--- src/rtl/bus_a_src_sel_if.sv ---
// bus_a_src_sel_if: operand-select request side and buffered bus-A side of the source selector.
interface bus_a_src_sel_if #(
   parameter int WIDTH = 8,
   parameter int N_SRC = 4,
   parameter int SEL_W = 4
);
   logic [N_SRC*WIDTH-1:0] src_flat;
   logic [SEL_W-1:0]       sel;
   logic                   in_valid;
   logic                   in_ready;
   logic [WIDTH-1:0]       bus_a;
   logic [SEL_W-1:0]       bus_a_sel;
   logic                   out_valid;
   logic                   out_ready;
   logic                   sel_err;
   logic                   clr_err;

   modport master (
      output src_flat, sel, in_valid, out_ready, clr_err,
      input  in_ready, bus_a, bus_a_sel, out_valid, sel_err
   );
   modport slave (
      input  src_flat, sel, in_valid, out_ready, clr_err,
      output in_ready, bus_a, bus_a_sel, out_valid, sel_err
   );
endinterface

--- src/rtl/bus_a_src_sel.sv ---
// bus_a_src_sel: picks one of N_SRC operand sources and queues it in a 2-entry elastic buffer.
module bus_a_src_sel #(
   parameter int WIDTH = 8,
   parameter int N_SRC = 4,
   parameter int SEL_W = 4
) (
   input logic             clk,
   input logic             rst_n,
   bus_a_src_sel_if.slave  bus
);
   logic [WIDTH-1:0] r_d0, r_d1;
   logic [SEL_W-1:0] r_s0, r_s1;
   logic [1:0]       r_cnt;
   logic             r_err;
   logic             w_push, w_pop, w_bad;
   logic [WIDTH-1:0] w_data;

   assign bus.in_ready  = r_cnt != 2'd2;
   assign bus.out_valid = r_cnt != 2'd0;
   assign bus.bus_a     = bus.out_valid ? r_d0 : '0;
   assign bus.bus_a_sel = bus.out_valid ? r_s0 : '0;
   assign bus.sel_err   = r_err;
   assign w_push = bus.in_valid & bus.in_ready;
   assign w_pop  = bus.out_valid & bus.out_ready;
   assign w_bad  = int'(bus.sel) >= N_SRC;

   // Out-of-range selects match no source and leave the captured data at zero.
   always_comb begin
      w_data = '0;
      for (int k = 0; k < N_SRC; k++)
         if (int'(bus.sel) == k) w_data = bus.src_flat[k*WIDTH +: WIDTH];
   end

   always_ff @(posedge clk or negedge rst_n)
      if (!rst_n) begin
         r_d0  <= '0;
         r_d1  <= '0;
         r_s0  <= '0;
         r_s1  <= '0;
         r_cnt <= '0;
         r_err <= 1'b0;
      end else begin
         if (w_push && (r_cnt == 2'd0 || (r_cnt == 2'd1 && w_pop))) begin
            r_d0 <= w_data;
            r_s0 <= bus.sel;
         end else if (w_pop) begin
            r_d0 <= r_d1;
            r_s0 <= r_s1;
         end
         if (w_push && r_cnt == 2'd1 && !w_pop) begin
            r_d1 <= w_data;
            r_s1 <= bus.sel;
         end
         r_cnt <= r_cnt + {1'b0, w_push} - {1'b0, w_pop};
         r_err <= (w_push & w_bad) | (r_err & ~bus.clr_err);
      end
endmodule

--- src/flat_wrapper.sv ---
// flat-port wrapper written by rule: the top's interface ports become plain ports
module bus_a_src_sel_flat 
#(
   parameter int WIDTH = 8,
   parameter int N_SRC = 4,
   parameter int SEL_W = 4
)
  (clk, rst_n, bus_src_flat, bus_sel, bus_in_valid, bus_out_ready, bus_clr_err, bus_in_ready, bus_bus_a, bus_bus_a_sel, bus_out_valid, bus_sel_err);
  bus_a_src_sel_if #(.WIDTH(WIDTH), .N_SRC(N_SRC), .SEL_W(SEL_W)) bus_i ();
  input logic clk;
  input logic rst_n;
  input wire logic [$bits(bus_i.src_flat)-1:0] bus_src_flat;
  input wire logic [$bits(bus_i.sel)-1:0] bus_sel;
  input wire logic [$bits(bus_i.in_valid)-1:0] bus_in_valid;
  input wire logic [$bits(bus_i.out_ready)-1:0] bus_out_ready;
  input wire logic [$bits(bus_i.clr_err)-1:0] bus_clr_err;
  output wire logic [$bits(bus_i.in_ready)-1:0] bus_in_ready;
  output wire logic [$bits(bus_i.bus_a)-1:0] bus_bus_a;
  output wire logic [$bits(bus_i.bus_a_sel)-1:0] bus_bus_a_sel;
  output wire logic [$bits(bus_i.out_valid)-1:0] bus_out_valid;
  output wire logic [$bits(bus_i.sel_err)-1:0] bus_sel_err;
  assign bus_i.src_flat = bus_src_flat;
  assign bus_i.sel = bus_sel;
  assign bus_i.in_valid = bus_in_valid;
  assign bus_i.out_ready = bus_out_ready;
  assign bus_i.clr_err = bus_clr_err;
  assign bus_in_ready = bus_i.in_ready;
  assign bus_bus_a = bus_i.bus_a;
  assign bus_bus_a_sel = bus_i.bus_a_sel;
  assign bus_out_valid = bus_i.out_valid;
  assign bus_sel_err = bus_i.sel_err;
  bus_a_src_sel #(.WIDTH(WIDTH), .N_SRC(N_SRC), .SEL_W(SEL_W)) u_core (.clk(clk), .rst_n(rst_n), .bus(bus_i));
endmodule
--- config.mk ---
export PLATFORM = asap7
export DESIGN_NAME = bus_a_src_sel_flat
export DESIGN_NICKNAME = d
export VERILOG_FILES = /design/src/rtl/bus_a_src_sel_if.sv /design/src/rtl/bus_a_src_sel.sv /design/src/flat_wrapper.sv
export SDC_FILE = /design/constraint.sdc
export NUM_CORES = 1
export LEC_CHECK = 0
export BUFFER_PORTS_ARGS = -buffer_cell BUFx4_ASAP7_75t_R
export CAP_MARGIN = 15
export CORE_UTILIZATION = 50
export CORNER = TC
export DETAILED_ROUTE_END_ITERATION = 7
export PLACE_DENSITY = 0.77
export SETUP_SLACK_MARGIN = 5.0
export SLEW_MARGIN = 20
export SYNTH_ARGS = -nofsm -noshare
export SYNTH_HDL_FRONTEND = slang
export SYNTH_SLANG_ARGS = --single-unit
--- constraint.sdc ---
# times in ps, capacitances in fF
create_clock -name clk -period 340 [get_ports clk]
set_clock_uncertainty 20 [all_clocks]
set_input_delay 68 -clock clk [delete_from_list [all_inputs] [get_ports clk]]
set_output_delay 68 -clock clk [all_outputs]
set_load 2 [all_outputs]
==> metrics.txt, run 1 <==
M4 layer wire length in the routed design=59 um; CP Launch Type=flop; FILL cells=between 200 and 300; Routed wire per std cell=~1.5 um; PD cells=12330 nW/um^2; die height=just over 9 um; GRT Total Usage=under 10%; Nets=304; Yosys reg bits=27; die width=9.248 um; worst-skew pair later-pin latency=51 ps; Cell Area, Synth=26.27 um^2; Final Max Tran Viols=0; CP max FO=12; grt ovf=0; Max clock buf depth=2; Residual DRC=0; root buffer cell=BUFx2; # port buffers=55; Worst VDD drop=2.298 mV; first-pass GRT wire length=794 um; synthesized area per cell=0.1436 um^2; Clock Sinks=27; fin crit period=320.7 ps; Crit Path Class=reg2out; vias per cell=6.232; commonest cells after routing, fill and taps aside=BUFx4, DFFASRHQNx1, TIEHIx1, AND2x2, AOI21x1; CTS tree=done; Synth top area share=38.96%; Worst Hold Class=in2async; Worst Path Required=~250 ps; unrepaired setup endpoints after global routing=no; max_cap viols=0; Post-CTS Resized=0; Critical Path Sink Type=output port; final WL=473 um; layout cell share with drive strength beyond 1=42.37%; status=finished clean; Via Count=1957; pin count of the biggest net entering global routing=28; Row Count=26; Reg clk slew, reported paths=46 ps; setup_tns=0 ps; vias in the first global route=around 1700; DP Area=33.55 um^2; crit share post-route=94.32%; crit path DAT=233 ps; M3 Wirelength=195 um; Yosys top cell by area=DFFASRHQNx1; ant diodes=0; post-synth cell types=26; TritonCTS buffer count=3; die area=85.53 um^2; CTS H-tree lvls=1; Final Hold Viols=0; worst slew pin tran=between 100 and 150 ps; YS warnings=1; Layout area overhead=29.91%; wire length on M2=about 190 um; routability cong.=about 0.52; most common cell after layout, fill and taps aside=BUFx4; top cells by area, synth=DFFASRHQNx1, AOI21x1, AND2x2; Core Region=50.42 um^2; register area share after synthesis=38.96%; dpl hpwl=391.9 um; Post-Syn Instances=183; Static Leak=around 23 nW; final antenna-violating net count=0; Finished Core Util=67.70%; Starting Density=about 52%; Final Cell Area=34.13 um^2; Final Setup Violations=0; Final Power=between 0.4 and 0.5 mW; Slew headroom=a little over three fifths; DRT Pass-1 Iters=4; DRT iter0 DRCs=38; f_max=roughly 3100 MHz; I/O pins=between 50 and 60
-- where the power goes --
part           total [mW]  internal, mW  switching [mW]
clock network      0.0488        0.0215          0.0273
logic               0.197         0.109          0.0881
registers           0.175         0.149          0.0262
total               0.421         0.279           0.142
-- synth_stat cells (all sizes together) --
cell,count
AND2,26
AND3,1
AO21,18
AO22,9
AO221,8
AO32,2
AOI21,20
AOI221,8
BUF,14
DFFASRHQN,27
INV,17
NAND2,9
NOR2,6
OA21,4
OA211,5
OAI21,3
OR2,4
OR3,1
TIEHI,1
-- layer usage --
layer,up-vias,part of all wire [%],global-route usage [%]
M1,776,-,-
M2,1042,41,17.23
M3,115,41,11.28
M4,24,12,3.305
M5,0,5.5,3.205
M6,0,0,0
M7,-,0,0
-- final cells by class --
cell class,count,area [um^2],share of cell area (%)
clock buffer,4,0.4228,1.239
tie,27,1.181,3.460
sequential,27,10.24,29.99
timing repair buffer,63,6.299,18.45
inverter,17,0.7727,2.264
multi-input combinational,124,13.71,40.15
tap,52,1.516,4.443
-- repair_timing --
item                                    in CTS  in global routing
endpoints found under the setup margin       9                  0
endpoints found under the hold margin       14                  0
setup buffers                                1                  0
hold buffers                                 1                  0
-- metrics by stage --
step                      setup slack, ps  hold WS, ps  cells
after floorplan                     63.68        26.84    209
after detailed placement            52.36        40.27    308
final                               19.31        15.62    314
after global placement              53.05        39.98    308
after CTS                           17.84        14.78    314
after global routing                10.28        13.68    314
-- registers in the layout, indices dropped and copies added, names as in the netlist --
signal / count
u_core.r_d0: 8
u_core.r_d1: 8
u_core.r_s0: 4
u_core.r_s1: 4
u_core.r_cnt: 2
u_core.bus.sel_err: 1
-- worst max-delay path, stage by stage, from the launching register on --
cell         delay (ps)
DFFASRHQNx1          70
AND2x2               34
INVx2                25
AND2x2               27
BUFx4                24
-- cell families (layout without fill, tap and decap cells) --
logic type,count (synthesis),after routing,synth area share [%]
other,1,27,0.1665
DFF,27,27,38.96
buffers and inverters,31,84,8.713
AOI/OAI and AO/OA,77,77,36.07
and+or+nand+nor,47,47,16.09
-- final timing paths --
kind | startpoint | endpoint | slack [ps] | cells past startpoint
setup reg to reg | u_core.r_cnt[1] | u_core.r_d1[2] | 65 | 6
setup / recovery | u_core.r_cnt[0] | bus_bus_a[0] | 19 | 4
min in group clk | bus_clr_err | u_core.bus.sel_err | 17 | 3
hold / removal | rst_n | u_core.r_d1[0] | 16 | 2
max in group asynchronous | rst_n | u_core.r_d0[5] | 261 | 2
hold reg to reg | u_core.r_s0[2] | u_core.r_s0[2] | 37 | 1
(Power assumes the default switching activity.)
==> run 2, diff against run 1 <==
- ABC_AREA: not set -> 1
- CORE_MARGIN: not set -> 1.2
- PLACE_DENSITY: 0.77 -> 0.76
==> run 2 against run 1 <==
Effect of this change:
- sequential power up 2%
- global-route usage down 0.81 points
- synthesized cell count up 15%
- count of clock-buffer cells in the layout unchanged
- maximum frequency unchanged
- first-iteration DRC count down 47%
- clock power down 20%
- wire length up 4.7%
==> metrics.txt, run 2 <==
status=finished clean; Slew headroom=approximately three quarters; commonest cells after routing, fill and taps aside=BUFx4, OAI21x1, NAND3x1, DFFASRHQNx1, TIEHIx1; Worst VDD drop=2.894 mV; PD cells=between 10000 and 15000 nW/um^2; die area=103.6 um^2; Final Hold Viols=0; die height=10.18 um; Row Count=28; Core Region=a little under 60 um^2; FF-to-FF setup slack=51 ps; Critical Path Source=u_core.r_cnt[0]; Final Power=roughly 0.48 mW; final WL=roughly 500 um; I/O pins=56; GRT Total Usage=6.207%; Worst Path Required=252 ps; Starting Density=51.80%; worst slew pin tran=~76 ps; ys async rst share=100.0%; root buffer cell=BUFx2; FILL cells=approximately 320; Worst Setup EP=bus_bus_a[6]; Clock Sinks=27; # port buffers=55; most common cell after layout, fill and taps aside=BUFx4; routability cong.=0.5196; CTS tree=done; Yosys top cell by area=DFFASRHQNx1; Static Leak=27.30 nW; most common cell in the netlist=OAI21x1; multi-input logic area=~18 um^2; worst-skew pair later-pin latency=51 ps; grt ovf=0; TritonCTS buffer count=3; Nets=334; Worst Hold Class=in2async; vias per cell=between 5 and 6; f_max=slightly above 3000 MHz; top cells by area, synth=DFFASRHQNx1, NAND3x1, OAI21x1; worst r2r dst=u_core.r_d0[5]; fin crit period=320.7 ps; unrepaired setup endpoints after global routing=no; ant diodes=0; first-pass GRT wire length=a little over 800 um; CTS H-tree lvls=1; Finished Core Util=65.81%; Reg area=10.24 um^2; register area share after synthesis=about 34%; final antenna-violating net count=0; Final Setup Violations=0; synthesized area per cell=around 0.14 um^2; setup_tns=0 ps; Max clock buf depth=2; vias in the first global route=1896; Post-synth top cells=OAI21x1, NAND3x1, DFFASRHQNx1; CP max FO=12; max_cap viols=0; Final Max Tran Viols=0; Cell Area, Synth=30.24 um^2; Routed wire per std cell=1.422 um; layout cell share with drive strength beyond 1=32.53%; Reg clk slew, reported paths=45 ps; Post-Syn Instances=211; Yosys reg bits=27; die width=roughly 10 um; Residual DRC=0; hold slack=around 13 ps; DRT iter0 DRCs=20; DRT Pass-1 Iters=2; Layout area overhead=27.05%; CP Launch Type=flop; YS warnings=1; Via Count=1968; Synth top area share=33.85%; top flop regs=u_core.r_d0 (8), u_core.r_d1 (8); FF-to-FF Start=u_core.r_cnt[0]; pin count of the biggest net entering global routing=28; ys flop type=DFFASRHQNx1; dpl hpwl=approximately 440 um; crit share post-route=94.32%; post-synth cell types=23; Worst Reg-to-Reg Cells=7; Crit Path Class=reg2out; crit path DAT=roughly 230 ps; Critical Path Sink Type=output port
-- run 2: cells by family (layout without fill, tap and decap cells) --
logic type | count (synthesis) | after routing | share of synthesized area [%]
buffers and inverters | 31 | 86 | 7.715
flip-flops | 27 | 27 | 33.85
AND/OR/NAND/NOR | 105 | 105 | 40.98
other | 1 | 27 | 0.1446
AO/OA/AOI/OAI | 47 | 47 | 17.31
-- run 2: power by group --
group	switching, mW	internal [mW]
combinational	0.134	0.125
clock	0.0267	0.0121
sequential	0.0312	0.148
-- run 2: worst min-delay path by stage --
stage | endpoint | slack, ps | cells past startpoint
after global placement | u_core.r_d1[6] | 37 | 1
final | u_core.r_s0[2] | 13 | 2
after floorplan | u_core.bus.sel_err | 27 | 0
after detailed placement | u_core.r_d1[1] | 37 | 1
after global routing | u_core.r_s1[3] | 12 | 2
after CTS | u_core.bus.sel_err | 1 | 2
-- run 2: cell type report --
class	count	share of cell area (%)
multi-input cells	152	45.88
flip-flops and latches	27	26.64
repair buffers	65	17.27
well taps	56	4.250
tie cells	27	3.074
inverters	17	2.125
clock buffers	4	0.7590
-- run 2: critical path, stage by stage (launching register included) --
cell and delay, ps:
DFFASRHQNx1 77, NAND2x2 26, INVx2 32, NOR2x1 16, BUFx4 28
-- run 2: timing repair --
item | 4_1_cts | 5_1_grt
hold buffers | 1 | 1
setup buffers | 2 | 0
hold endpoints to repair | 14 | 1
resized for setup | 1 | 0
endpoints found under the setup margin | 12 | 0
-- run 2: through the flow --
stage                     cell area, um^2  setup WS [ps]  instances
after floorplan                     31.38          64.83        237
after global placement              37.79          36.93        340
after detailed placement            37.79          34.27        340
after CTS                           38.35          16.45        347
after global routing                38.42          8.499        348
final                               38.42          19.31        348
-- run 2: metal layers --
layer	vias to the layer above	share of wire (%)	wire [um]	track usage, %
M1	826	-	-	-
M2	1020	37	185	13.44
M3	99	44	217	11.20
M4	23	14	67	3.365
M5	0	5.1	25	2.664
M6	0	0	0	0
M7	-	0	0	0
==> run 3, diff against run 2 <==
- CORE_ASPECT_RATIO: not set -> 1.5
==> run 3 against run 2 <==
Effect of this change:
- sequential share of layout area fell by 0.36 points
- global-route usage rose by 0.090 points
- critical endpoint is now bus_bus_a[5]
- combinational power barely moved
- maximum frequency rose by 0.30%
- worst hold slack got worse by 0.89 ps
- wire length rose by 2.4%
- largest cell class unchanged
- cell count rose by 3.7%
- die area rose by 0.75%
- sequential cell count did not move
- first-iteration DRC count fell by 40%
- design area rose by 1.4%
==> metrics.txt, run 3 (same netlist as run 2, synthesis figures left out) <==
Static Leak=27.54 nW; Row Count=34; CTS H-tree lvls=1; Slew headroom=76.13%; M3 Usage GRT=12.98%; top flop regs=u_core.r_d0 (8), u_core.r_d1 (8); crit path DAT=approximately 230 ps; Final Max Tran Viols=0; root buffer cell=BUFx2; Final Setup Violations=0; Routed wire per std cell=between 1 and 1.5 um; Layout area overhead=28.78%; final non-filler cell total=361; DRT iter0 DRCs=12; slowest CP cell=DFFASRHQNx1; Worst Setup EP=bus_bus_a[5]; die width=8.749 um; CP top delay family=flip-flops; GRT Max-Usage Layer=M3; CP max FO=12; crit share post-route=94.04%; Critical Path, Cell by Cell=NAND2x2, INVx3, NOR2x1, BUFx4; vias in the first global route=2000; max_cap viols=0; die area=104.3 um^2; Buf/Inv on CP=2; Critical Path Source=u_core.r_cnt[0]; first-pass GRT wire length=870 um; Reg clk slew, reported paths=46 ps; final WL=507 um; Worst Reg-to-Reg Cells=7; worst r2r dst=u_core.r_d0[4]; commonest cells after routing, fill and taps aside=BUFx4, OAI21x1, NAND3x1, DFFASRHQNx1, TIEHIx1; vias per cell=between 5 and 6; most common cell after layout, fill and taps aside=BUFx4; placed cells=352; die height=11.92 um; Nets=335; PD cells=12570 nW/um^2; Levels on crit path=4; hold slack=12.57 ps; pin count of the biggest net entering global routing=28; setup_tns=0 ps; # port buffers=55; FF-to-FF Start=u_core.r_cnt[0]; I/O pins=56; final antenna-violating net count=0; Worst VDD drop=2.374 mV; Crit Path Class=reg2out; Final Hold Viols=0; Worst Hold Class=in2async; M2 GRT Util=between 10% and 20%; M4 usage=2.471%; Residual DRC=0; dpl hpwl=441.4 um; FF-to-FF setup slack=50 ps; unrepaired setup endpoints after global routing=no; Clock Sinks=27; routability cong.=0.4746; Max clock buf depth=2; worst-skew pair later-pin latency=around 51 ps; GRT Total Usage=under 10%; DRT Pass-1 Iters=2; status=finished clean; CP Launch Type=flop; worst slew pin tran=76.37 ps; ant diodes=0; CTS tree=done; fin crit period=319.7 ps; Starting Density=52.59%; Worst Path Required=~250 ps; f_max=3128 MHz; FILL cells=323; max incr delay on CP=81 ps; Critical Path Sink Type=output port; grt ovf=0; TritonCTS buffer count=3; layout cell share with drive strength beyond 1=32.76%; Core Region=~58 um^2; Via Count=2017
[run 3: changes by cell type in the layout (fill, tap and decap cells not counted), sizes merged]
cell | before | now
BUF | 69 | 70
[run 3: how the worst min path moves through the flow]
| stage | end | cells past startpoint | slack (ps) |
|---|---|---|---|
| 2_1_floorplan | u_core.bus.sel_err | 0 | 27 |
| 3_3_place_gp | u_core.r_d1[1] | 1 | 36 |
| 3_5_place_dp | u_core.r_d1[4] | 1 | 37 |
| 4_1_cts | u_core.bus.sel_err | 2 | 0.9 |
| 5_1_grt | u_core.bus.sel_err | 2 | 12 |
| 6_report | u_core.bus.sel_err | 2 | 13 |
[run 3: stage by stage]
step                utilization [%]  setup WS (ps)  total power, mW  cell area [um^2]
finish                        67.72          20.27           0.4896             38.94
floorplan                         -          64.83           0.3824             31.38
global placement              66.23          38.35           0.4362             38.08
detailed placement            66.23          34.43           0.4395             38.08
global route                  67.72          9.384           0.5105             38.94
CTS                           67.27          5.694           0.4884             38.68
[run 3: metal layers]
metal	routed length (um)	vias up
M1	-	828
M2	175	1058
M3	253	105
M4	47	26
M5	31	0
M6	0	0
M7	0	-
[run 3: final cells by class]
| class | instances | area (um^2) | share of cell area [%] |
|---|---|---|---|
| Clock buffer | 4 | 0.4228 | 1.086 |
| Inverter | 17 | 0.8311 | 2.134 |
| Multi-Input combinational cell | 152 | 17.63 | 45.26 |
| Sequential cell | 27 | 10.24 | 26.28 |
| Tap cell | 68 | 1.983 | 5.092 |
| Tie cell | 27 | 1.181 | 3.033 |
| Timing Repair Buffer | 66 | 6.663 | 17.11 |
[run 3: timing repair]
| item | in CTS | in global routing |
|---|---|---|
| gates cloned | 0 | 0 |
| setup buffers | 1 | 2 |
| hold endpoints to repair | 15 | 1 |
| setup endpoints to repair | 12 | 12 |
| resized for setup | 1 | 1 |
| hold buffers | 1 | 1 |
[run 3: report_power, final]
| group | internal, mW | switching (mW) | leakage [nW] |
|---|---|---|---|
| Clock | 0.0215 | 0.0275 | 0.512 |
| Sequential | 0.148 | 0.0314 | 4.46 |
| Combinational | 0.126 | 0.135 | 22.6 |
